$ cat src/rtl/seg7_status_display.sv
// Four-digit multiplexed hex display of a 16-bit debug word plus I/Z/S/HALT status LEDs.
// Optional HALT blinking is compiled in when the HALT_BLINK_EN macro is defined.
module seg7_status_display #(
  parameter int REFRESH_DIV  = 50000,
  parameter int BLANK_CYC    = 16,
  parameter int BLINK_FRAMES = 25
) (
  input  logic        clk,
  input  logic        reset,
  input  logic [15:0] value,
  input  logic        I,
  input  logic        Z,
  input  logic        S,
  input  logic        HALT,
  output logic [6:0]  seg_n,
  output logic        dp_n,
  output logic [3:0]  an_n,
  output logic [3:0]  led
);

  localparam int PW = (REFRESH_DIV > 1) ? $clog2(REFRESH_DIV) : 1;
  localparam logic [PW-1:0] TERM  = PW'(REFRESH_DIV - 1);
  localparam logic [PW-1:0] BLANK = PW'(BLANK_CYC);

  logic [PW-1:0] psc_p0;
  logic [1:0]    idx_p0;
  logic          first_p0;
  logic [15:0]   snap_val_p0;
  logic          snap_i_p0;
  logic          snap_z_p0;
  logic          snap_s_p0;
  logic          snap_halt_p0;
  logic          tick;
  logic          frame_end;
  logic          blank_frame;
  logic [3:0]    cur_nib;

  function automatic logic [6:0] hex_to_seg(input logic [3:0] nib);
    logic [6:0] seg;
    case (nib)
      4'h0: seg = 7'h40;
      4'h1: seg = 7'h79;
      4'h2: seg = 7'h24;
      4'h3: seg = 7'h30;
      4'h4: seg = 7'h19;
      4'h5: seg = 7'h12;
      4'h6: seg = 7'h02;
      4'h7: seg = 7'h78;
      4'h8: seg = 7'h00;
      4'h9: seg = 7'h10;
      4'hA: seg = 7'h08;
      4'hB: seg = 7'h03;
      4'hC: seg = 7'h46;
      4'hD: seg = 7'h21;
      4'hE: seg = 7'h06;
      default: seg = 7'h0E;
    endcase
    return seg;
  endfunction

  assign tick      = (psc_p0 == TERM);
  assign frame_end = tick && (idx_p0 == 2'd3);
  assign cur_nib   = snap_val_p0[{idx_p0, 2'b00} +: 4];

  // Stage p0: scan timing and frame-aligned input snapshot
  always_ff @(posedge clk or posedge reset) begin
    if (reset) begin
      psc_p0       <= '0;
      idx_p0       <= '0;
      first_p0     <= 1'b1;
      snap_val_p0  <= '0;
      snap_i_p0    <= 1'b0;
      snap_z_p0    <= 1'b0;
      snap_s_p0    <= 1'b0;
      snap_halt_p0 <= 1'b0;
    end else begin
      psc_p0   <= tick ? '0 : psc_p0 + 1'b1;
      first_p0 <= 1'b0;
      if (tick) idx_p0 <= idx_p0 + 2'd1;
      if (first_p0 || frame_end) begin
        snap_val_p0  <= value;
        snap_i_p0    <= I;
        snap_z_p0    <= Z;
        snap_s_p0    <= S;
        snap_halt_p0 <= HALT;
      end
    end
  end

`ifdef HALT_BLINK_EN
  localparam int FW = (BLINK_FRAMES > 1) ? $clog2(BLINK_FRAMES) : 1;
  localparam logic [FW-1:0] FTERM = FW'(BLINK_FRAMES - 1);

  logic [FW-1:0] frame_cnt_p0;
  logic          phase_p0;

  // Held clear while not halted so a new halt always opens on a visible frame
  always_ff @(posedge clk or posedge reset) begin
    if (reset) begin
      frame_cnt_p0 <= '0;
      phase_p0     <= 1'b0;
    end else if (!snap_halt_p0) begin
      frame_cnt_p0 <= '0;
      phase_p0     <= 1'b0;
    end else if (frame_end) begin
      if (frame_cnt_p0 == FTERM) begin
        frame_cnt_p0 <= '0;
        phase_p0     <= ~phase_p0;
      end else begin
        frame_cnt_p0 <= frame_cnt_p0 + 1'b1;
      end
    end
  end

  assign blank_frame = snap_halt_p0 & phase_p0;
`else
  assign blank_frame = 1'b0;
`endif

  // Stage p1: registered display drive
  always_ff @(posedge clk or posedge reset) begin
    if (reset) begin
      seg_n <= 7'h7F;
      dp_n  <= 1'b1;
      an_n  <= 4'hF;
      led   <= 4'h0;
    end else begin
      seg_n <= hex_to_seg(cur_nib);
      dp_n  <= ~((idx_p0 == 2'd3) && snap_i_p0);
      an_n  <= (blank_frame || (psc_p0 < BLANK)) ? 4'hF : ~(4'b0001 << idx_p0);
      led   <= {snap_halt_p0 & ~blank_frame, snap_i_p0, snap_s_p0, snap_z_p0};
    end
  end

endmodule
$ cat config.mk
export PLATFORM = ihp-sg13g2
export DESIGN_NAME = seg7_status_display
export DESIGN_NICKNAME = d
export VERILOG_FILES = /design/src/rtl/seg7_status_display.sv
export SDC_FILE = /design/constraint.sdc
export NUM_CORES = 1
export LEC_CHECK = 0
export CAP_MARGIN = 40
export CORE_MARGIN = 20
export CORE_UTILIZATION = 55
export CTS_CLUSTER_DIAMETER = 80
export DETAILED_ROUTE_END_ITERATION = 16
export DONT_BUFFER_PORTS = 1
export PLACE_DENSITY = 0.77
export SLEW_MARGIN = 20
export SYNTH_ARGS = -nofsm -noshare
export SYNTH_HDL_FRONTEND = slang
export SYNTH_SLANG_ARGS = --single-unit
$ cat constraint.sdc
create_clock -name clk -period 1.2 [get_ports clk]
set_input_delay 0.12 -clock clk [delete_from_list [all_inputs] [get_ports clk]]
set_output_delay 0.12 -clock clk [all_outputs]
set_load 0.005 [all_outputs]
==> results.md, run 1 <==
- Setup crit start kind: flip-flop
- Core Box Area: 7380 µm²
- Antenna-violating nets left: 0
- Die area: 16,600 µm²
- Most frequent cell after synthesis: dfrbpq_1
- Util after Layout: 67.4%
- Max-fanout violation count: 0
- FP Rows: 22
- TritonCTS clock tree: done
- Residual DRC: 0
- Highest fanout seen on the critical path: 4
- Commonest cells post-synth: 55 x dfrbpq_1, 23 x inv_1, 20 x mux2_1, 17 x nor3_1, 14 x xnor2_1
- Gr ovfl total: 0
- DRT Pass-1 Iters: 4
- # port buffers: 0
- Synthesized area: 4350 µm²
- Cell variety after synth: 26
- Largest area contributor in the netlist: dfrbpq_1
- Post-Syn Instances: 201
- Main combinational cell family by area after synthesis: simple AND/OR/NAND/NOR gates
- Synthesized area per cell: 21.7 µm²
- Yosys top cell area share: 61.9%
- First-pass GRT wire length: 10,500 µm
- Slew Limit Fails: 0
- Register clock-pin slew on the reported worst setup and hold paths: 0.05 ns
- Max Root-Sink Buffers: 2
- Top_reg_cell synth: dfrbpq_1
- Initial antenna violation count: 0
- GRT Total Usage: 5.77%
- DR vias: 1,671
- Initial Util: 58.9%
- Compound-cell area share of the yosys netlist: 2.00%
- Clock Latency Late Sink: 0.23 ns
- Leak Pwr: 184 nW
- CP Capture Type: flip-flop
- Slew Limit Headroom: 86.4%
- Final period utilization: 102%
- Placed Area: 4590 µm²
- # diodes: 0
- VDD IR max: 9170 µV
- Clock Tree Root: buf_4
- Setup TNS: -0.243 ns
- Endpoints failing setup: 18
- Routed len/inst: 25.8 µm
- Total power: 3.50 mW
- Tightest Pin Transition: 0.340 ns
- F_max: 0.820 GHz
- Final GP Congestion: 0.513
- Post-route cell area: 4980 µm²
- Top area cells in the synthesized netlist: dfrbpq_1 62%, mux2_1 8.3%, xnor2_1 4.7%, nor3_1 3.5%, mux4_1 3.5%
- Routed WL: 6780 µm
- Die span in x: 129 µm
- Post-synthesis register bit count: 55
- Clk sinks: 55
- Flop2flop setup slack: -0.02 ns
- MaxCap Viol Count: 0
- XOR/XNOR share of the synthesized area: 5.34%
- Vias in the first global route: 1,640
- CTS H-tree lvls: 3
- 1st-iter DRT viols: 63
- Hpwl dp: 5310 µm
- Tap Cells: 0
- Worst Skew: 0.00782 ns
- Hold Vio Cnt, Final: 0
- YS warnings: 1
- I/O pin total: 38
- # nets final: 281
- Largest net degree at the start of global routing: 9
- Final worst slack: -0.0202 ns
- Vias per inst: 6.35
- Synthesized Nets: 223
- TritonCTS Buffers: 9
- RSZ-0062 raised after global routing: yes
- Chip height: 129 µm
- Worst EP required: 1.31 ns
- Post-synthesis sequential area ratio: 61.9%
- Minimum clock period: 1.22 ns
- Worst Path Arrival: 1.33 ns
- Post-synthesis simple-gate area fraction: 13.9%
- Syn-to-layout area delta: 14.4%
- Proportion of layout cells with a drive suffix above 1: 9.51%
- Mux contribution to synthesized area: 11.8%
- Run status: complete, but fails checks
- Power Density: 702 nW/µm²
- CP Class: flip-flop to flip-flop
- Failing checks: negative setup slack
- Hold Path Class: primary input to flip-flop
-- critical path, stage by stage (launching register included) --
cell and delay [ns]:
dfrbpq_1 0.19, or4_1 0.22, or4_1 0.18, o21ai_1 0.12, buf_4 0.15, buf_1 0.09, mux2_1 0.16
-- routing by layer --
| metal | vias up | routed length (µm) | GRT usage [%] |
|---|---|---|---|
| Metal3 | 54 | 2980 | 8.42 |
| Metal1 | 852 | - | - |
| Metal5 | - | 0 | 0 |
| Metal4 | 0 | 212 | 0 |
| Metal2 | 765 | 3600 | 15.5 |
-- flip-flops by register name, summed over array words and instances (netlist names) --
| name | cells |
|---|---|
| snap_i_p0 | 1 |
| idx_p0 | 2 |
| snap_val_p0 | 16 |
| led | 4 |
| snap_s_p0 | 1 |
| psc_p0 | 16 |
| snap_z_p0 | 1 |
| snap_halt_p0 | 1 |
| dp_n | 1 |
| an_n | 4 |
| first_p0 | 1 |
| seg_n | 7 |
-- layout by cell type, fill, tap and decap left out, types with 3 or more instances in the layout --
cell	n
buf_8	4
nor3_1	15
nand4_1	7
a21oi_1	3
dfrbpq_2	4
xnor2_1	14
o21ai_1	4
inv_1	23
buf_1	48
buf_4	10
nand2_1	9
mux4_1	4
nand2b_1	5
or4_1	3
mux2_1	20
dfrbpq_1	51
dlygate4sd3_1	4
nor2_1	12
nand3_1	4
nor4_1	3
-- per-stage QoR --
step	worst slack, ns	hold slack [ns]	instances
2_1_floorplan	-0.00943	0.193	201
3_3_place_gp	0.00818	0.202	232
6_report	-0.0202	0.0200	263
3_5_place_dp	-0.0487	0.201	232
5_1_grt	-0.0763	0.00116	263
4_1_cts	-0.0283	0.00594	251
-- layout make-up --
cell class,instances,area (µm²)
fillers,322,2410
inverters,23,127
clock inverters,1,5.44
multi-input cells,115,1470
tie cells,1,7.26
repair buffers,54,504
flip-flops and latches,55,2700
clock buffers,14,167
-- kinds of logic after synthesis --
logic type	after synthesis
mux	24
xor+xnor	16
other cells	1
buf+inv	30
simple gates	66
compound gates	9
flops	55
-- worst paths after layout --
path	to	start	depth (start not counted)
worst min register to register	led[0]$_DFF_PP0_	snap_z_p0$_DFFE_PP0P_	0
worst min-delay path	snap_val_p0[7]$_DFFE_PP0P_	value[7]	1
worst max register to register	snap_i_p0$_DFFE_PP0P_	psc_p0[4]$_DFF_PP0_	6
max in group asynchronous	snap_val_p0[1]$_DFFE_PP0P_	reset	3
worst max-delay path	snap_i_p0$_DFFE_PP0P_	psc_p0[4]$_DFF_PP0_	6
min in group asynchronous	first_p0$_DFF_PP1_	reset	1
-- power by group --
| part | switching [mW] | internal [mW] |
|---|---|---|
| Clock | 0.371 | 0.326 |
| Sequential | 0.0321 | 2.56 |
| Combinational | 0.105 | 0.105 |
-- what timing repair did --
| action | CTS | global route |
|---|---|---|
| endpoints found under the hold margin | 1 | 3 |
| hold buffers | 1 | 3 |
| pin swaps | 1 | 4 |
| setup buffers | 3 | 9 |
| endpoints found under the setup margin | 18 | 30 |
| resized for setup | 3 | 6 |
No activity file was read; power rests on OpenSTA's default activity.
==> run 2, diff against run 1 <==
ABC_AREA = 1   (was default)
CORE_UTILIZATION = 54   (was 55)
PLACE_DENSITY = 0.76   (was 0.77)
clock period = 1.05 ns   (was 1.2 ns; I/O delays follow)
==> results.md, run 2 <==
- Max Root-Sink Buffers: 2 (unchanged)
- Synthesized area per cell: 19.1 µm² (-12%)
- Setup TNS: -5.82 ns (-5.58 ns)
- Final worst slack: -0.265 ns (-0.244 ns)
- Setup crit start kind: flip-flop
- Die area: 16,600 µm² (-0.39%)
- # diodes: 0 (unchanged)
- # nets final: 365 (+30%)
- Net Switching: 631 µW (+24%)
- Highest fanout seen on the critical path: 3 (-1)
- Slew Limit Headroom: 90.3% (+3.8 points)
- Worst Path Arrival: 1.44 ns (+0.11 ns)
- Run status: complete, but fails checks
- Gr ovfl total: 0 (unchanged)
- Hold Path Class: primary input to async pin
- Seq pwr share: 72.0% (-2.1 points)
- VDD IR max: 8190 µV (-11%)
- # port buffers: 0 (unchanged)
- Leak Pwr: 149 nW (-19%)
- Internal power: 3.48 mW (+17%)
- Crit-path slowest cell: dfrbpq_2
- Commonest non-fill, non-tap cell in the layout: buf_1
- Max-fanout violation count: 0 (unchanged)
- Most frequent cell after synthesis: dfrbpq_1
- MaxCap Viol Count: 0 (unchanged)
- GRT Total Usage: 6.86% (+1.1 points)
- Routed WL: 7970 µm (+18%)
- CP max stage delay: 0.20 ns (-0.02 ns)
- Metal2 WL: 4370 µm (+21%)
- Post-synthesis sequential area ratio: 63.4% (+1.5 points)
- Core Box Area: 7340 µm² (-0.54%)
- Placed cell count: 291 (+25%)
- YS warnings: 1 (unchanged)
- Top area cells in the synthesized netlist: dfrbpq_1 63%, mux2_1 7.7%, inv_1 5.3%, nor2_1 3.9%, nand2_1 3.4%
- Worst reg-to-reg path cell count: 10 (+4)
- Initial Util: 57.9% (-1.1 points)
- Routed wl Metal4: 176 µm (-17%)
- Post-Layout Cell Count: 347 (+32%)
- FF-to-FF End: psc_p0[14]$_DFF_PP0_
- Vias in the first global route: 1,925 (+17%)
- Endpoints failing setup: 35 (+17)
- Vias per inst: 5.34 (-16%)
- Register clock-pin slew on the reported worst setup and hold paths: 0.05 ns (about the same)
- Failing checks: negative setup slack
- Post-synthesis register bit count: 55 (unchanged)
- Synthesized area: 4250 µm² (-2.4%)
- I/O pin total: 38 (unchanged)
- Die span in x: 129 µm (-0.19%)
- Largest area contributor in the netlist: dfrbpq_1
- XOR/XNOR share of the synthesized area: 3.07% (-2.3 points)
- Minimum clock period: 1.31 ns (+0.0943 ns)
- # fillers: 271 (-16%)
- FP Rows: 22 (unchanged)
- Final GP Congestion: 0.493 (-4.0%)
- Hpwl dp: 5290 µm (-0.44%)
- Clock share of power: 19.9% (about the same)
- Top_reg_cell synth: dfrbpq_1
- CTS H-tree lvls: 3 (unchanged)
- Slew Limit Fails: 0 (unchanged)
- Antenna-violating nets left: 0 (unchanged)
- CP Capture Type: flip-flop
- Yosys top cell area share: 63.4% (+1.5 points)
- Mux contribution to synthesized area: 7.69% (-4.2 points)
- 1st-iter DRT viols: 92 (+46%)
- FF/Latch Area: 2710 µm² (+0.20%)
- Combinational Power Share: 8.2% (+2.2 points)
- RSZ-0062 raised after global routing: yes
- Post-Syn Instances: 222 (+10%)
- Main combinational cell family by area after synthesis: simple AND/OR/NAND/NOR gates
- Clock Latency Late Sink: 0.24 ns (about the same)
- Worst path cell trace: nand2_2 > nor3_2 > nand3_1 > nor3_2 > nand3_1 > nor3_2 > nand3_1 > buf_1 > nand2_2 > a21oi_2
- Synthesized Nets: 244 (+9.4%)
- Worst Skew: 0.00577 ns (-0.00206 ns)
- Proportion of layout cells with a drive suffix above 1: 24.8% (+15 points)
- Initial antenna violation count: 0 (unchanged)
- TritonCTS clock tree: done
- Clock Tree Root: buf_4
- DRT Pass-1 Iters: 4 (unchanged)
- Final period utilization: 125% (+24 points)
- Clk sinks: 55 (unchanged)
- Metal3 WL: 3430 µm (+15%)
- Flop2flop setup slack: -0.26 ns (-0.24 ns)
- Compound-cell area share of the yosys netlist: 5.50% (+3.5 points)
- Area of the multi-input gates: 1410 µm² (-3.6%)
- Top Registers: psc_p0: 16 flops, snap_val_p0: 16 flops, seg_n: 7 flops
- Sw frac: 15.3% (+0.80 points)
- Most frequent cells in the layout: 73 x buf_1, 48 x dfrbpq_1, 33 x inv_1
- Chip height: 129 µm (-0.19%)
- Post-synthesis simple-gate area fraction: 14.1% (+0.25 points)
- Syn-to-layout area delta: 35.7%
- First-pass GRT wire length: 12,200 µm (+17%)
- F_max: 0.761 GHz (-7.2%)
- Largest net degree at the start of global routing: 9 (unchanged)
- Tap Cells: 0 (unchanged)
- Worst EP required: 1.18 ns (-0.13 ns)
- CP endpoint: psc_p0[14]$_DFF_PP0_
- Worst Setup SP: psc_p0[1]$_DFF_PP0_
- Commonest cells post-synth: 55 x dfrbpq_1, 41 x inv_1, 23 x nor2_1, 20 x nand2_1, 18 x mux2_1
- Tightest Pin Transition: 0.244 ns (-0.0959 ns)
- TritonCTS Buffers: 9 (unchanged)
- DR vias: 1,853 (+11%)
- Util after Layout: 78.5% (+11 points)
- Residual DRC: 0 (unchanged)
- Reg2Reg Launch Point: psc_p0[1]$_DFF_PP0_
- CP Class: flip-flop to flip-flop
- Power Density: 714 nW/µm² (+1.6%)
- Routed len/inst: 23.0 µm (-11%)
- Hold Vio Cnt, Final: 0 (unchanged)
- Cell variety after synth: 26 (unchanged)
## run 2: routing by layer
layer,global-route usage (%),up-vias,share of wire (%)
Metal5,0,-,0
Metal4,0.0289,0,2.2
Metal3,10.5,37,43
Metal2,17.8,816,55
Metal1,-,1000,-
## run 2: area by class of cell
cell class / count / share of cell area [%]
tie: 1 / 0.126
clock inverter: 1 / 0.0944
timing repair buffer: 114 / 21.2
sequential: 55 / 46.9
multi-input combinational: 121 / 24.5
inverter: 41 / 4.22
clock buffer: 14 / 2.89
## run 2: how the worst min path moves through the flow
stage | endpoint | slack [ns] | cells past startpoint
detailed placement | led[1]$_DFF_PP0_ | 0.20 | 0
CTS | psc_p0[0]$_DFF_PP0_ | 0.06 | 1
finish | dp_n$_DFF_PP1_ | 0.06 | 1
floorplan | led[0]$_DFF_PP0_ | 0.19 | 0
global route | psc_p0[0]$_DFF_PP0_ | 0.04 | 1
global placement | snap_i_p0$_DFFE_PP0P_ | 0.20 | 2
## run 2: critical path, delay by kind of cell, from the launching register on
family | cells | cell delay, ns
AND/OR/NAND/NOR | 8 | 0.87
flip-flops | 1 | 0.20
buffers and inverters | 1 | 0.11
AO/OA/AOI/OAI | 1 | 0.03
## run 2: logic make-up (layout without fill, tap and decap cells)
kind of cell / count (synthesis) / in the layout
AOI/OAI and AO/OA: 23 / 23
buffers and inverters: 45 / 170
muxes: 18 / 18
xor gates and xnor gates: 9 / 9
and+or+nand+nor: 71 / 71
DFF: 55 / 55
other: 1 / 1
## run 2: power by group through the flow
stage	logic [mW]	clock network (mW)	registers, mW
floorplan	0.162	0	2.98
global placement	0.228	0	3.00
detailed placement	0.236	0	3.00
CTS	0.314	0.828	2.96
global route	0.365	0.901	2.96
finish	0.336	0.818	2.96
## run 2: per-stage QoR
step / setup WS, ns / hold WS (ns) / cell area (µm²) / total power, mW
after floorplan: -0.247 / 0.193 / 4310 / 3.15
after global placement: -0.175 / 0.199 / 4860 / 3.22
after detailed placement: -0.230 / 0.201 / 4860 / 3.23
after CTS: -0.192 / 0.0553 / 5660 / 4.10
after global routing: -0.414 / 0.0359 / 5770 / 4.23
final: -0.265 / 0.0591 / 5770 / 4.12
## run 2: timing repair
| item | 4_1_cts | 5_1_grt |
|---|---|---|
| pin swaps | 14 | 17 |
| hold endpoints to repair | 20 | 0 |
| gates resized for setup | 28 | 30 |
| setup endpoints to repair | 37 | 39 |
| setup buffers | 21 | 11 |
| hold buffers | 20 | 0 |
==> run 3, diff against run 2 <==
SETUP_SLACK_MARGIN = 0.15   (was default)
==> results.md, run 3 (synthesis gave the netlist of run 2 again) <==
- Clk sinks: 55 (unchanged)
- Net Switching: 624 µW (-1.1%)
- Routed WL: 7530 µm (-5.5%)
- Chip height: 129 µm (unchanged)
- Worst EP required: 1.17 ns (about the same)
- Hpwl dp: 5200 µm (-1.7%)
- Tap Cells: 0 (unchanged)
- Routed len/inst: 21.6 µm (-5.8%)
- Setup crit start kind: flip-flop
- TritonCTS Buffers: 9 (unchanged)
- FF/Latch Area: 2710 µm² (unchanged)
- DRT Pass-1 Iters: 4 (unchanged)
- Slew Limit Headroom: 90.5% (+0.29 points)
- Commonest non-fill, non-tap cell in the layout: buf_1
- Initial Util: 57.9% (unchanged)
- Die span in x: 129 µm (unchanged)
- Top Registers: psc_p0: 16 flops, snap_val_p0: 16 flops, seg_n: 7 flops
- Vias in the first global route: 1,945 (+1.0%)
- Residual DRC: 0 (unchanged)
- Die area: 16,600 µm² (unchanged)
- Max Root-Sink Buffers: 2 (unchanged)
- Worst Path Arrival: 1.36 ns (-0.08 ns)
- Syn-to-layout area delta: 35.6% (about the same)
- Total power: 4.12 mW (+0.22%)
- Vias per inst: 5.32 (-0.29%)
- Power Density: 716 nW/µm² (+0.32%)
- Register clock-pin slew on the reported worst setup and hold paths: 0.05 ns (about the same)
- Clock Tree Root: buf_4
- Slew Limit Fails: 0 (unchanged)
- Highest fanout seen on the critical path: 3 (unchanged)
- Combinational Power Share: 8.4% (+0.2 points)
- Tightest Pin Transition: 0.237 ns (-0.00730 ns)
- Proportion of layout cells with a drive suffix above 1: 24.1% (-0.65 points)
- Area of the multi-input gates: 1410 µm² (-0.13%)
- Sw frac: 15.1% (-0.21 points)
- Hold Path Class: primary input to async pin
- CP max stage delay: 0.20 ns (about the same)
- Reg2Reg Launch Point: psc_p0[1]$_DFF_PP0_
- WP buf/inv: 0 (-1)
- Internal power: 3.50 mW (+0.47%)
- Failing checks: negative setup slack
- Max-fanout violation count: 0 (unchanged)
- Final worst slack: -0.197 ns (+0.0677 ns)
- Largest net degree at the start of global routing: 9 (unchanged)
- Metal2 WL: 4190 µm (-4.1%)
- Run status: complete, but fails checks
- Antenna-violating nets left: 0 (unchanged)
- Routed wl Metal4: 134 µm (-24%)
- CP Capture Type: flip-flop
- Endpoints failing setup: 34 (-2.9%)
- Worst Skew: 0.00506 ns (-0.000706 ns)
- Crit-path leading delay family: simple AND/OR/NAND/NOR gates
- F_max: 0.802 GHz (+5.4%)
- Initial antenna violation count: 0 (unchanged)
- GRT Total Usage: 6.44% (-0.42 points)
- I/O pin total: 38 (unchanged)
- # nets final: 365 (unchanged)
- Seq pwr share: 71.8% (-0.2 points)
- TritonCTS clock tree: done
- Leak Pwr: 148 nW (-0.61%)
- 1st-iter DRT viols: 76 (-17%)
- MaxCap Viol Count: 0 (unchanged)
- Core Box Area: 7340 µm² (unchanged)
- # diodes: 0 (unchanged)
- CP Class: flip-flop to flip-flop
- FP Rows: 22 (unchanged)
- Worst reg-to-reg path cell count: 10 (unchanged)
- Gr ovfl total: 0 (unchanged)
- CTS H-tree lvls: 3 (unchanged)
- Clock share of power: 19.8% (about the same)
- Worst path cell trace: nand2_2 > nor3_2 > nand3_1 > nor3_2 > nand3_1 > nor3_2 > nand3_1 > nand2_1 > nand2_1 > nor2b_1
- Flop2flop setup slack: -0.20 ns (+0.07 ns)
- # port buffers: 0 (unchanged)
- VDD IR max: 5770 µV (-30%)
- FF-to-FF End: psc_p0[15]$_DFF_PP0_
- Hold Vio Cnt, Final: 0 (unchanged)
- Crit-path slowest cell: dfrbpq_2
- Clock Latency Late Sink: 0.23 ns (about the same)
- RSZ-0062 raised after global routing: yes
- Final period utilization: 119% (-6.4 points)
- Most frequent cells in the layout: 77 x buf_1, 48 x dfrbpq_1, 30 x inv_1
- Final GP Congestion: 0.504 (+2.3%)
- DR vias: 1,853 (unchanged)
- DR top layer: Metal4
- Metal3 WL: 3210 µm (-6.5%)
- First-pass GRT wire length: 11,900 µm (-2.2%)
- Util after Layout: 78.4% (about the same)
- Minimum clock period: 1.25 ns (-0.0677 ns)
- # fillers: 278 (+2.6%)
[run 3: routing by layer]
layer / track usage [%] / vias up
Metal3: 9.82 / 28
Metal2: 16.8 / 815
Metal1: - / 1010
Metal4: 0 / 0
Metal5: 0 / -
[run 3: what timing repair did]
item,CTS,global route
setup buffers,13,10
pin swaps,12,13
hold buffers,19,1
endpoints found under the hold margin,19,1
setup endpoints to repair,40,44
gates resized for setup,24,20
[run 3: per-stage QoR]
stage / hold slack, ns / area, µm² / setup TNS, ns / worst slack [ns] / cells
global route: 0.0113 / 5760 / -7.98 / -0.323 / 348
global placement: 0.195 / 4910 / -2.58 / -0.134 / 289
detailed placement: 0.201 / 4910 / -3.66 / -0.166 / 289
CTS: 0.000872 / 5570 / -3.22 / -0.158 / 337
finish: 0.0333 / 5760 / -4.76 / -0.197 / 348
floorplan: 0.193 / 4350 / -3.51 / -0.247 / 222
[run 3: worst max-delay path by stage]
stage / from / end / slack (ns) / cells after the start
after floorplan: psc_p0[1]$_DFF_PP0_ / psc_p0[15]$_DFF_PP0_ / -0.25 / 10
after global placement: psc_p0[1]$_DFF_PP0_ / snap_val_p0[13]$_DFFE_PP0P_ / -0.13 / 8
after detailed placement: psc_p0[1]$_DFF_PP0_ / psc_p0[15]$_DFF_PP0_ / -0.17 / 10
after CTS: psc_p0[1]$_DFF_PP0_ / psc_p0[15]$_DFF_PP0_ / -0.16 / 10
after global routing: psc_p0[1]$_DFF_PP0_ / psc_p0[15]$_DFF_PP0_ / -0.32 / 10
final: psc_p0[1]$_DFF_PP0_ / psc_p0[15]$_DFF_PP0_ / -0.20 / 10
[run 3: cell type report]
cell class / instances / share of cell area [%]
Tie cell: 1 / 0.126
Timing Repair Buffer: 114 / 20.9
Inverter: 41 / 4.31
Multi-Input combinational cell: 121 / 24.5
Clock buffer: 15 / 3.02
Clock inverter: 1 / 0.0945
Sequential cell: 55 / 47.0
[run 3: power by group through the flow]
stage | Sequential, mW | Clock (mW) | Combinational (mW)
global route | 2.96 | 0.915 | 0.374
global placement | 2.99 | 0 | 0.240
finish | 2.96 | 0.816 | 0.346
floorplan | 2.98 | 0 | 0.171
CTS | 2.96 | 0.844 | 0.314
detailed placement | 3.00 | 0 | 0.248
